===== src/rtl/motor_pkg.sv =====
// ----------------------------------------------------------------------------
// motor_pkg: shared state encoding and default constants for motor_driver
// Rev 1.0
// ----------------------------------------------------------------------------
`default_nettype none

package motor_pkg;

   typedef enum logic [1:0] {
      IDLE = 2'b00,
      FWD  = 2'b01,
      REV  = 2'b10,
      DEAD = 2'b11
   } state_t;

   localparam int c_def_pwm_period  = 256;
   localparam int c_def_cnt_w       = 8;
   localparam int c_def_dead_cycles = 64;

endpackage

`default_nettype wire


===== src/rtl/motor_channel.sv =====
// ----------------------------------------------------------------------------
// motor_channel: one H-bridge side - input synchronizers, FSM, dead-time, drive
// Rev 1.0
// ----------------------------------------------------------------------------
`default_nettype none

module motor_channel
   import motor_pkg::*;
#(
   parameter int DEAD_CYCLES = c_def_dead_cycles
)(
   input  logic clk,
   input  logic rst,
   input  logic en_n_i,
   input  logic dir_i,
   input  logic pwm_i,
   output logic in1_o,
   output logic in2_o,
   output logic dead_o
);

   localparam int DW = (DEAD_CYCLES > 1) ? $clog2(DEAD_CYCLES) : 1;
   localparam logic [DW-1:0] c_dead_load = DW'(DEAD_CYCLES - 1);

   logic [1:0]    en_n_sync_q;
   logic [1:0]    dir_sync_q;
   state_t        state_q;
   logic [DW-1:0] dead_cnt_q;
   logic          in1_q;
   logic          in2_q;

   logic w_en_n;
   logic w_dir;

   always_ff @(posedge clk or posedge rst) begin
      if (rst) begin
         en_n_sync_q <= '0;
         dir_sync_q  <= '0;
      end else begin
         en_n_sync_q <= {en_n_sync_q[0], en_n_i};
         dir_sync_q  <= {dir_sync_q[0], dir_i};
      end
   end

   assign w_en_n = en_n_sync_q[1];
   assign w_dir  = dir_sync_q[1];

   // Disable is tested before reversal so a simultaneous disable skips DEAD.
   always_ff @(posedge clk or posedge rst) begin
      if (rst) begin
         state_q    <= IDLE;
         dead_cnt_q <= '0;
         in1_q      <= 1'b0;
         in2_q      <= 1'b0;
      end else begin
         in1_q <= (state_q == FWD) && pwm_i;
         in2_q <= (state_q == REV) && pwm_i;
         case (state_q)
            IDLE: begin
               if (!w_en_n) begin
                  state_q <= w_dir ? FWD : REV;
               end
            end
            FWD: begin
               if (w_en_n) begin
                  state_q <= IDLE;
               end else if (!w_dir) begin
                  state_q    <= DEAD;
                  dead_cnt_q <= c_dead_load;
               end
            end
            REV: begin
               if (w_en_n) begin
                  state_q <= IDLE;
               end else if (w_dir) begin
                  state_q    <= DEAD;
                  dead_cnt_q <= c_dead_load;
               end
            end
            DEAD: begin
               if (dead_cnt_q == '0) begin
                  if (w_en_n) begin
                     state_q <= IDLE;
                  end else begin
                     state_q <= w_dir ? FWD : REV;
                  end
               end else begin
                  dead_cnt_q <= dead_cnt_q - DW'(1);
               end
            end
            default: state_q <= IDLE;
         endcase
      end
   end

   assign in1_o  = in1_q;
   assign in2_o  = in2_q;
   assign dead_o = (state_q == DEAD);

endmodule

`default_nettype wire


===== src/rtl/motor_driver.sv =====
// ----------------------------------------------------------------------------
// motor_driver: dual H-bridge driver with shared PWM and per-side dead-time
// Rev 1.0
// ----------------------------------------------------------------------------
`default_nettype none

module motor_driver
   import motor_pkg::*;
#(
   parameter int PWM_PERIOD  = c_def_pwm_period,
   parameter int CNT_W       = c_def_cnt_w,
   parameter int DEAD_CYCLES = c_def_dead_cycles
)(
   input  logic             clk,
   input  logic             reset,
   input  logic             Le,
   input  logic             Re,
   input  logic             Ldir,
   input  logic             Rdir,
   input  logic [CNT_W-1:0] duty,
   output logic             l_in1,
   output logic             l_in2,
   output logic             r_in1,
   output logic             r_in2,
   output logic             busy
);

   localparam logic [CNT_W-1:0] c_cnt_last = CNT_W'(PWM_PERIOD - 1);

   logic [CNT_W-1:0] cnt_q;
   logic [CNT_W-1:0] cnt_d;
   logic [CNT_W-1:0] duty_sh_q;
   logic             pwm_q;

   logic w_wrap;
   logic w_l_dead;
   logic w_r_dead;

   assign w_wrap = (cnt_q == c_cnt_last);
   assign cnt_d  = w_wrap ? '0 : cnt_q + CNT_W'(1);

   // Shadow reloads on the last count so a new duty applies from count 0.
   always_ff @(posedge clk or posedge reset) begin
      if (reset) begin
         cnt_q     <= '0;
         duty_sh_q <= '0;
         pwm_q     <= 1'b0;
      end else begin
         cnt_q <= cnt_d;
         if (w_wrap) begin
            duty_sh_q <= duty;
         end
         pwm_q <= (cnt_q < duty_sh_q);
      end
   end

   motor_channel #(
      .DEAD_CYCLES (DEAD_CYCLES)
   ) u_left (
      .clk    (clk),
      .rst    (reset),
      .en_n_i (Le),
      .dir_i  (Ldir),
      .pwm_i  (pwm_q),
      .in1_o  (l_in1),
      .in2_o  (l_in2),
      .dead_o (w_l_dead)
   );

   motor_channel #(
      .DEAD_CYCLES (DEAD_CYCLES)
   ) u_right (
      .clk    (clk),
      .rst    (reset),
      .en_n_i (Re),
      .dir_i  (Rdir),
      .pwm_i  (pwm_q),
      .in1_o  (r_in1),
      .in2_o  (r_in2),
      .dead_o (w_r_dead)
   );

   assign busy = w_l_dead | w_r_dead;

endmodule

`default_nettype wire


===== config.mk =====
export PLATFORM = ihp-sg13g2
export DESIGN_NAME = motor_driver
export DESIGN_NICKNAME = d
export VERILOG_FILES = /design/src/rtl/motor_pkg.sv /design/src/rtl/motor_channel.sv /design/src/rtl/motor_driver.sv
export SDC_FILE = /design/constraint.sdc
export NUM_CORES = 1
export LEC_CHECK = 0
export CAP_MARGIN = 20
export CORE_ASPECT_RATIO = 0.6
export CORE_UTILIZATION = 30
export CTS_BUF_LIST = sg13g2_buf_8
export CTS_CLUSTER_SIZE = 7
export DETAILED_ROUTE_END_ITERATION = 10
export DONT_BUFFER_PORTS = 1
export MAX_ROUTING_LAYER = Metal4
export PLACE_DENSITY = 0.43
export SYNTH_ARGS = -nofsm -noshare
export SYNTH_HDL_FRONTEND = slang
export SYNTH_HIERARCHICAL = 1
export SYNTH_SLANG_ARGS = --single-unit

===== constraint.sdc =====
create_clock -name clk -period 1.7 [get_ports clk]
set_input_delay 0.085 -clock clk [delete_from_list [all_inputs] [get_ports clk]]
set_output_delay 0.085 -clock clk [all_outputs]
set_load 0.01 [all_outputs]

* Yosys cells after proc, flatten, opt, wreduce, memory -nomap -nowiden
Index checks and enable logic that the tools add are counted.
W data, S select, Z words.
** Word-level totals
- Output and inout bits :: 5
- Input bits :: 14
- RAM bits :: 0
- Latch bits :: 0
- Memories kept :: 0
- Memory bits (read-only) :: 0
- Flip-flop bits (word level) :: 45
** Operators by class
- Add/sub/neg operators :: 3
- Multipliers :: 0
- Div/mod/pow operators :: 0
- Reductions and logical operators :: 14
- Shifts and indexed selects :: 0
- $lt $le $gt $ge :: 1
- Equal/unequal tests :: 25
- Multiplexer cells :: 31
- Bitwise gates (word level) :: 1
** Operators with widths (count)
- $mux W6 :: 10
- $pmux W6 S3 :: 2
- $mux W2 :: 16
- $ne A2 B2 Y1 const B :: 10
- $pmux W2 S4 :: 2
- $logic_not A6 Y1 :: 2
- $reduce_and A6 Y1 :: 2
- $sub A6 B1 Y6 const B :: 2
- $add A8 B1 Y8 const B :: 1
- $eq A2 B2 Y1 const B :: 4
- $eq A8 B8 Y1 const B :: 1
- $lt A8 B8 Y1 :: 1
- $mux W8 :: 1
- $ne A2 B1 Y1 const B :: 4
- $reduce_and A4 Y1 :: 2
- $ne A3 B1 Y1 const B :: 2
- $ne A3 B2 Y1 const B :: 2
- $reduce_bool A3 Y1 :: 2
- $eq A2 B1 Y1 const B :: 2
- $logic_and A1 B1 Y1 :: 4
- $logic_not A2 Y1 :: 2
- $or A1 B1 Y1 :: 1

* Logic depth before layout (Yosys ltp)
Gate-level depths: netlist of the first run.
- Depth in word-level cells :: 4
- Mapped depth :: 5

* Cells and area by module
Netlist of the first run, hierarchy kept.
** Modules (own cells, without submodules)
- motor_channel :: times used 2, cells each 62, area an instance 1137.6 um2, seq. area each 685.8 um2
- motor_driver :: times used 1, cells each 68, area an instance 1426.0 um2, seq. area each 832.8 um2

* Worst setup path after synthesis of the first run
OpenSTA, ideal clock, no wires.
- Path type :: reg2reg
- Start :: register cnt_q[1]
- End :: register duty_sh_q[4]
- Stages on the path, launching flop included :: 6
- Arrival :: 950 ps
- Data required time :: 1578 ps
- Path slack :: 628 ps
- Setup time :: 122 ps
- Cells stage by stage :: dfrbpq_1 and4_2 and4_1 and2_2 buf_8 mux2_1
** On the way
- Cells in the longest elaborated chain, start to end :: 1
** Ends and longest elaborated chain
- from (decl) :: line motor_driver.sv:30 : logic [CNT_W-1:0] cnt_q;
- from (signal assigned) :: line motor_driver.sv:49 : cnt_q <= cnt_d;
- $eq A8 B8 Y1 :: line motor_driver.sv:39 : assign w_wrap = (cnt_q == c_cnt_last);
- to (signal assigned) :: line motor_driver.sv:51 : duty_sh_q <= duty;
- to (decl) :: line motor_driver.sv:32 : logic [CNT_W-1:0] duty_sh_q;
No other way between the ends.
A chain may end at the register's enable or synchronous reset.

* Worst setup path in the final report of the first run
- Start :: register cnt_q[1]
- End :: register duty_sh_q[2]
The elaborated chain is that of the path after synthesis.

==> summary.txt, run 1 <==
Synthesis
  • Total of warnings raised by yosys: 5
  • Most numerous cell in the Yosys netlist: dfrbpq_1
  • Top cells by area, synth: dfrbpq_1, o21ai_1, mux2_1
  • Yosys top cell area share: 0.596
  • Synth Instances: 192
  • Syn avg cell area: about 19 um^2
  • Register area share after synthesis: 0.596
  • Ys flop type: dfrbpq_1
  • Mapped Area: between 0.003 and 0.004 mm^2
  • Netlist cell types: 29
  • Count of state elements after synthesis: between 40 and 50
  • Biggest area consumer among synthesized cells: dfrbpq_1
  • Syn nets: just over 200
  • Post-synth top cells: dfrbpq_1, o21ai_1, inv_1

Detailed routing
  • Avg WL per Cell: between 20 and 30 um
  • Total Routed Length: between 5000 and 6000 um
  • Via-to-Cell Ratio: 6.61
  • Metal3 wire len: between 2000 and 3000 um
  • Routed wl Metal4: approximately 93 um
  • TritonRoute pass-1 iters: 4
  • DRT Metal2 WL: between 2000 and 3000 um
  • Initial DRC Count: 85
  • DRC Markers: 0
  • Final antenna-violating net count: 0
  • Vias after detailed routing: approximately 1400

Clock network
  • # H-tree levels: 3
  • Root Driver: buf_8
  • CTS sink count: 45
  • TritonCTS buffer count: 9
  • CTS tree: built
  • CTS Buffer Depth: 2
  • Skew-Pair Late Insertion Delay: 0.17 ns
  • Clock transition at the registers of the reported paths: roughly 0.03 ns

Global route
  • Vias in the first global route: between 1000 and 1500
  • First-pass GRT wire length: 9060 um
  • Largest net degree at the start of global routing: 9
  • Grt total ovfl: 0
  • Antenna violations before repair: 0
  • Gr usage total: 0.0544

Run
  • Max-cap viol count: 0

Timing
  • Max-fanout violation count: 0
  • Fmax: 852 MHz
  • RSZ-0062 raised after global routing: false
  • Final setup fails: 0
  • Slew headroom: 0.866
  • Final slew viol count: 0
  • Period utilization: 0.690
  • Worst Max-Slew Pin Slew: ~0.34 ns
  • Final Hold Violating Endpoints: 0
  • Crit path time final: about 1.2 ns
  • TNS Setup: 0 ns
  • Final WS setup: roughly 0.53 ns
  • Final hold slack: slightly below 0.04 ns
  • Layout Skew: 0.00235 ns

Floorplanning
  • Core ar.: roughly 0.012 mm^2
  • Starting density of the core: 0.311
  • Num ports: 19
  • Row Count: 22
  • Die area: roughly 0.022 mm^2
  • DIE HEIGHT: 121 um
  • # Taps: 0
  • Die Wd: 178 um

Place
  • Buffers on Ports: 0
  • Placed inst area: about 0.0037 mm^2
  • Setup WS pre-CTS: roughly 0.53 ns
  • GPL Wtd Cong: 0.587
  • DP Cell Count: just under 200
  • HPWL after DPL: around 4000 um

Final layout
  • Layout net count: approximately 230
  • Fin util: 0.338
  • Antenna diode count: 0
  • Fin area: around 0.0040 mm^2
  • Final Non-Filler Cells: 213
  • Share of cells above drive strength 1: 0.0986
  • Layout overhead on the synthesized area: 8.48%
  • Fillers: around 750

Critical path
  • Crit. End Element: flip-flop
  • Startpoint Class: flip-flop
  • CP max-delay cell: and4_2
  • Register-to-register setup slack: between 0.5 and 0.6 ns
  • Arr. time, crit path: around 1.2 ns
  • Worst Path Required: about 1.8 ns
  • Kind of critical path: reg -> reg
  • Critical-path maximum fanout: 8
  • Max incr delay on CP: around 0.25 ns
  • Crit-path cells: and4_2 > and4_1 > and2_2 > mux2_1

Power
  • Worst IR Drop VDD: 2.32 mV
  • PnR Total Power: 2.47 mW
  • Leakage power: slightly above 500 nW
  • Cell Pwr Density: between 600 and 700 mW/mm^2

Min path
  • Worst hold path class: in -> reg

Status
  • Outcome: finished clean
-- worst max-delay path: cells and delay by family (launching register included) --
family	cells	cell delay, ns
AND/OR/NAND/NOR	3	0.65
flip-flops	1	0.23
multiplexers	1	0.19
-- worst paths after layout --
| check | start | cells past startpoint | to |
|---|---|---|---|
| worst max-delay path | cnt_q[1] | 4 | duty_sh_q[2] |
| worst min-delay path | duty[1] | 1 | duty_sh_q[1] |
| worst max register to register | cnt_q[1] | 4 | duty_sh_q[2] |
| worst min register to register | u_right/dir_sync_q[0] | 0 | u_right/dir_sync_q[1] |
| max in group asynchronous | reset | 2 | u_left/in1_o |
| min in group asynchronous | reset | 1 | cnt_q[5] |
-- per-layer routing --
| layer | share of wire | up-vias | track usage |
|---|---|---|---|
| Metal1 | - | 737 | - |
| Metal2 | 0.50 | 644 | 0.0885 |
| Metal3 | 0.49 | 26 | 0.0687 |
| Metal4 | 0.017 | 0 | 0.00129 |
| Metal5 | 0 | - | - |
-- cells by family (layout without fill, tap and decap cells) --
logic type             Yosys count  after routing  synth area share
AO/OA/AOI/OAI                   52             52             0.140
XOR/XNOR                         7              7            0.0275
buffers and inverters           19             40            0.0328
flip-flops                      45             45             0.596
multiplexers                    10             10            0.0500
AND/OR/NAND/NOR                 59             59             0.154
-- area by class of cell --
cell class	instances	area, um^2	area share
inverters	18	98.0	0.0244
clock buffers	9	212	0.0529
multi-input cells	128	1380	0.343
clock inverters	3	16.3	0.00407
repair buffers	10	109	0.0271
flip-flops and latches	45	2200	0.549
-- cells in the final DEF, fill, tap and decap left out, types with 6 or more instances in the layout --
cell type | netlist | routed
dfrbpq_1 | 45 | 45
o21ai_1 | 24 | 24
inv_1 | 18 | 21
a21oi_1 | 13 | 13
nor2b_1 | 12 | 12
buf_8 | 1 | 9
mux2_1 | 8 | 8
a21o_1 | 8 | 8
or2_1 | 7 | 7
a22oi_1 | 6 | 6
buf_1 | 0 | 6
-- sequential cells by signal, summed over array words and instances (netlist names), 6 cells and up --
signal	flops
u_left/dead_cnt_q	6
u_right/dead_cnt_q	6
cnt_q	8
duty_sh_q	8
-- power breakdown --
group / switching, mW / internal, mW / total, mW
clock network: 0.265 / 0.394 / 0.659
logic: 0.130 / 0.0949 / 0.225
registers: 0.0799 / 1.51 / 1.59
-- repair_timing --
item / CTS / global route
resized for setup: 0 / 0
setup buffers: 0 / 0
hold buffers: 4 / 0
endpoints found under the hold margin: 4 / 0
endpoints found under the setup margin: 0 / 0
Power figures use the tool's default switching activity.
==> run 2, diff against run 1 <==
Settings changed: ABC_AREA set to 1.
Clock period 1.7 ns to 1.1 ns, I/O delays scaled along.
==> summary.txt, run 2 <==
Final layout
  • Layout overhead on the synthesized area: 13.6%
  • Fillers: ~770
  • Final Non-Filler Cells: approximately 270
  • Share of cells above drive strength 1: 0.103
  • Antenna diode count: 0
  • Largest regs: cnt_q x8, duty_sh_q x8
  • Layout net count: between 200 and 300
  • Most frequent cells in the layout: inv_1, dfrbpq_1, nand2_1
  • Commonest non-fill, non-tap cell in the layout: inv_1
  • Fin area: between 0.004 and 0.005 mm^2
  • Fin util: 0.357

Clock network
  • CTS sink count: between 40 and 50
  • # H-tree levels: 3
  • CTS Buffer Depth: 2
  • TritonCTS buffer count: 9
  • Clock transition at the registers of the reported paths: around 0.03 ns
  • CTS tree: built
  • Skew-Pair Late Insertion Delay: approximately 0.17 ns
  • Root Driver: buf_8

Timing
  • Final WS setup: about 0.085 ns
  • Final Hold Violating Endpoints: 0
  • Layout Skew: 0.00320 ns
  • Max-fanout violation count: 0
  • Slew headroom: 0.905
  • Crit path time final: a little over 1 ns
  • Fmax: 985 MHz
  • Final setup fails: 0
  • Worst Max-Slew Pin Slew: ~0.24 ns
  • RSZ-0062 raised after global routing: true
  • Final slew viol count: 0
  • Period utilization: 0.923

Power
  • Worst IR Drop VDD: between 10 and 15 mV
  • Leakage power: roughly 500 nW
  • Cell Pwr Density: around 1000 mW/mm^2

Floorplanning
  • Row Count: 22
  • Core ar.: about 0.012 mm^2
  • Num ports: 19
  • DIE HEIGHT: ~120 um
  • Starting density of the core: 0.315
  • Die area: ~0.022 mm^2
  • Die Wd: between 150 and 200 um
  • # Taps: 0

Detailed routing
  • DRC Markers: 0
  • Via-to-Cell Ratio: 5.65
  • Initial DRC Count: 30
  • TritonRoute pass-1 iters: 4
  • Total Routed Length: between 5000 and 6000 um
  • Avg WL per Cell: 20.2 um
  • Final antenna-violating net count: 0
  • Vias after detailed routing: around 1500

Critical path
  • Crit-path cells: nand2_2 > nor2b_2 > nand2_2 > nor2_2 > nand2_2 > nor2_2 > nand2_2 > buf_2 > nor2_1 > a21oi_1
  • R2R depth: 10
  • CP most frequent cell: nand2_2
  • Kind of critical path: reg -> reg
  • CP max-delay cell: dfrbpq_2
  • Startpoint Class: flip-flop
  • Arr. time, crit path: around 1.1 ns
  • Max incr delay on CP: around 0.19 ns
  • Crit-path leading delay family: simple AND/OR/NAND/NOR gates
  • Critical-path maximum fanout: 6
  • Crit. End Element: flip-flop
  • WP buf/inv: 1
  • CP Depth: 10
  • Worst Path Required: 1.15 ns

Synthesis
  • Total of warnings raised by yosys: 5
  • Yosys top cell area share: 0.585
  • Syn avg cell area: ~16 um^2
  • Ys flop type: dfrbpq_1
  • Syn nets: 250
  • Count of state elements after synthesis: 45
  • Most numerous cell in the Yosys netlist: dfrbpq_1
  • Post-synth top cells: dfrbpq_1, inv_1, nand2_1
  • Biggest area consumer among synthesized cells: dfrbpq_1
  • Register area share after synthesis: 0.585
  • Netlist cell types: 18
  • Synth Instances: ~240
  • Top cells by area, synth: dfrbpq_1, nand2_1, a21oi_1
  • Mapped Area: 0.00377 mm^2

Place
  • DP Cell Count: roughly 250
  • HPWL after DPL: between 4000 and 5000 um
  • Buffers on Ports: 0
  • GPL Wtd Cong: 0.580
  • Placed inst area: about 0.0038 mm^2
  • Setup WS pre-CTS: roughly 0.046 ns

Global route
  • Antenna violations before repair: 0
  • First-pass GRT wire length: between 9000 and 10000 um
  • Largest net degree at the start of global routing: 9
  • Grt total ovfl: 0
  • Gr usage total: 0.0532
  • Vias in the first global route: about 1700

Run
  • Max-cap viol count: 0

Min path
  • Worst hold path class: in -> async

Status
  • Outcome: finished clean
run 2: cell types whose count changed after synthesis, sizes merged, moves of 3 or more:
cell / delta
nand2: +39
inv: +23
o21ai: -23
nor2: +21
a21oi: +15
mux2: -10
nand3: +9
a21o: -8
nor3: +8
or2: -8
nor2b: -6
and2: -5
or3: -4
nand2b: -3
run 2: stage by stage:
step	setup TNS [ns]	hold slack, ns	total power, mW
2_1_floorplan	0	0.0872	3.16
3_3_place_gp	0	0.0874	3.35
3_5_place_dp	0	0.0874	3.35
4_1_cts	0	0.0379	4.42
5_1_grt	-0.0819	0.0367	4.61
6_report	0	0.0430	4.38
run 2: power breakdown:
| part | total (mW) | internal, mW | switching (mW) |
|---|---|---|---|
| logic | 0.676 | 0.256 | 0.419 |
| registers | 2.68 | 2.52 | 0.158 |
| clock network | 1.02 | 0.609 | 0.409 |
| total | 4.38 | 3.39 | 0.987 |
run 2: final timing paths:
kind                                         from                endpoint  slack, ns
max                                      cnt_q[1]            duty_sh_q[5]       0.09
min                                         reset                   pwm_q       0.04
max reg2reg                              cnt_q[1]            duty_sh_q[5]       0.09
min reg2reg                u_right/en_n_sync_q[0]  u_right/en_n_sync_q[1]       0.19
max in group asynchronous                   reset      u_right/state_q[1]       0.71
min in group clk           u_right/en_n_sync_q[0]  u_right/en_n_sync_q[1]       0.19
run 2: cells by family after synthesis:
kind of cell              after synthesis  synth area share
AOI/OAI and AO/OA                      36            0.0900
DFF                                    45             0.585
buffers and inverters                  42            0.0655
and+or+nand+nor                       107             0.236
xor gates and xnor gates                6            0.0231
run 2: layout make-up:
class | instances | area (um^2) | share of cell area
sequential | 45 | 2210 | 0.516
multi-input combinational | 149 | 1320 | 0.307
timing repair buffer | 25 | 303 | 0.0708
inverter | 41 | 223 | 0.0522
clock buffer | 9 | 212 | 0.0496
clock inverter | 3 | 16.3 | 0.00382
run 2: worst reg2reg max path, delay by kind of cell (launching register included):
kind	cells	stage delay, ns
DFF	1	0.19
AOI/OAI and AO/OA	1	0.04
buffers and inverters	1	0.11
and+or+nand+nor	8	0.55
run 2: metal layers:
metal / global-route usage / wire length, um
Metal4: 0 / 0
Metal5: - / 0
Metal3: 0.0703 / 2860
Metal2: 0.0840 / 2630
run 2: timing repair:
item	in CTS	in global routing
setup buffers	0	2
resized for setup	0	2
hold endpoints to repair	12	0
hold buffers	12	0
endpoints found under the setup margin	0	7
==> run 3, diff against run 2 <==
Settings changed: CORE_MARGIN set to 20.
==> summary.txt, run 3 (synthesized netlist as in run 2, its figures left out) <==
Status
  • Outcome: finished clean

Detailed routing
  • Via-to-Cell Ratio: around 5.8
  • DRC Markers: 0
  • TritonRoute pass-1 iters: 4
  • Avg WL per Cell: between 20 and 25 um
  • Metal3 wire len: a little over 3000 um
  • Routed wl Metal4: around 13 um
  • Vias after detailed routing: 1573
  • Final antenna-violating net count: 0
  • Total Routed Length: 5520 um
  • Initial DRC Count: 35
  • DRT Metal2 WL: 2480 um

Critical path
  • Crit-path cells: nand2_2 > nor2b_2 > nand2_2 > nor2_2 > nand2_2 > nor2_2 > nand2_2 > buf_4 > nor2_1 > a21oi_1
  • CP most frequent cell: nand2_2
  • WP buf/inv: 1
  • Critical-path maximum fanout: 8
  • CP max-delay cell: dfrbpq_2
  • Crit. End Element: flip-flop
  • Arr. time, crit path: approximately 1.1 ns
  • Kind of critical path: reg -> reg
  • Crit-path leading delay family: simple AND/OR/NAND/NOR gates
  • Max incr delay on CP: about 0.19 ns
  • Startpoint Class: flip-flop
  • Worst Path Required: 1.15 ns

Timing
  • Fmax: between 900 and 1000 MHz
  • Final hold slack: approximately 0.089 ns
  • Max-fanout violation count: 0
  • Slew headroom: 0.911
  • Period utilization: 0.917
  • Final setup fails: 0
  • Worst Max-Slew Pin Slew: ~0.22 ns
  • Final WS setup: 0.0910 ns
  • Crit path time final: around 1.0 ns
  • Final slew viol count: 0
  • Final Hold Violating Endpoints: 0
  • RSZ-0062 raised after global routing: true
  • Layout Skew: between 0.0015 and 0.002 ns

Final layout
  • Layout net count: 285
  • Most frequent cells in the layout: inv_1, dfrbpq_1, nand2_1
  • Antenna diode count: 0
  • Fin area: about 0.0043 mm^2
  • Largest regs: cnt_q x8, duty_sh_q x8
  • Share of cells above drive strength 1: 0.103
  • Layout overhead on the synthesized area: 13.7%
  • Commonest non-fill, non-tap cell in the layout: inv_1

Clock network
  • # H-tree levels: 3
  • CTS tree: built
  • TritonCTS buffer count: 9
  • CTS sink count: 45
  • Clock transition at the registers of the reported paths: about 0.03 ns
  • Root Driver: buf_8
  • CTS Buffer Depth: 2
  • Skew-Pair Late Insertion Delay: roughly 0.17 ns

Power
  • Worst IR Drop VDD: around 13 mV
  • PnR Total Power: between 4 and 5 mW
  • Leakage power: 503 nW
  • Cell Pwr Density: 1020 mW/mm^2

Floorplanning
  • Row Count: 22
  • # Taps: 0
  • Die Wd: between 150 and 200 um
  • Num ports: 19
  • DIE HEIGHT: roughly 130 um
  • Core ar.: between 0.01 and 0.015 mm^2
  • Starting density of the core: 0.314
  • Die area: roughly 0.023 mm^2

Global route
  • Antenna violations before repair: 0
  • Largest net degree at the start of global routing: 9
  • Most used routing layer in global routing: Metal3
  • Metal3 GRT Util: 0.0715
  • Grt total ovfl: 0
  • Gr usage total: 0.0498
  • Metal4 Usage GRT: 0
  • First-pass GRT wire length: 9350 um
  • Vias in the first global route: ~1700
  • Metal2 Usage GRT: 0.0710

Place
  • GPL Wtd Cong: 0.591
  • Placed inst area: 0.00382 mm^2
  • Buffers on Ports: 0
  • Setup WS pre-CTS: 0.0370 ns
  • HPWL after DPL: 4180 um

Min path
  • Worst hold path class: in -> async

Run
  • Max-cap viol count: 0
run 3: area by class of cell:
type / instances / area (um^2)
clock buffer: 9 / 212
clock inverter: 3 / 16.3
fill: 782 / 7730
inverter: 41 / 223
multi-input combinational: 149 / 1320
sequential: 45 / 2210
timing repair buffer: 25 / 308
run 3: layer usage:
metal | vias to the layer above | part of all wire
Metal5 | - | 0
Metal4 | 0 | 0.0024
Metal3 | 7 | 0.55
Metal2 | 709 | 0.45
Metal1 | 857 | -
run 3: report_power, final:
part           switching [mW]  internal [mW]
clock                   0.416          0.609
sequential              0.155           2.52
combinational           0.402          0.255
total                   0.973           3.39
run 3: timing repair:
action                                 in CTS  in global routing
gates resized for setup                     0                  4
setup buffers                               0                  3
setup endpoints to repair                   0                  8
hold buffers                               12                  0
endpoints found under the hold margin      12                  0
run 3: path summary, 6_finish.rpt:
kind / from / end / slack [ns] / depth (start not counted)
max: cnt_q[1] / duty_sh_q[5] / 0.09 / 10
min: reset / cnt_q[7] / 0.09 / 1
max reg2reg: cnt_q[1] / duty_sh_q[5] / 0.09 / 10
min reg2reg: u_right/dir_sync_q[0] / u_right/dir_sync_q[1] / 0.19 / 0
max in group asynchronous: reset / u_left/en_n_sync_q[0] / 0.72 / 2
min in group clk: u_right/dir_sync_q[0] / u_right/dir_sync_q[1] / 0.19 / 0
run 3: metrics by stage:
stage | std cells | utilization | TNS (ns)
5_1_grt | 272 | 0.357 | -0.0653
3_3_place_gp | 245 | 0.318 | 0
2_1_floorplan | 236 | - | 0
6_report | 272 | 0.357 | 0
3_5_place_dp | 245 | 0.318 | 0
4_1_cts | 269 | 0.354 | 0
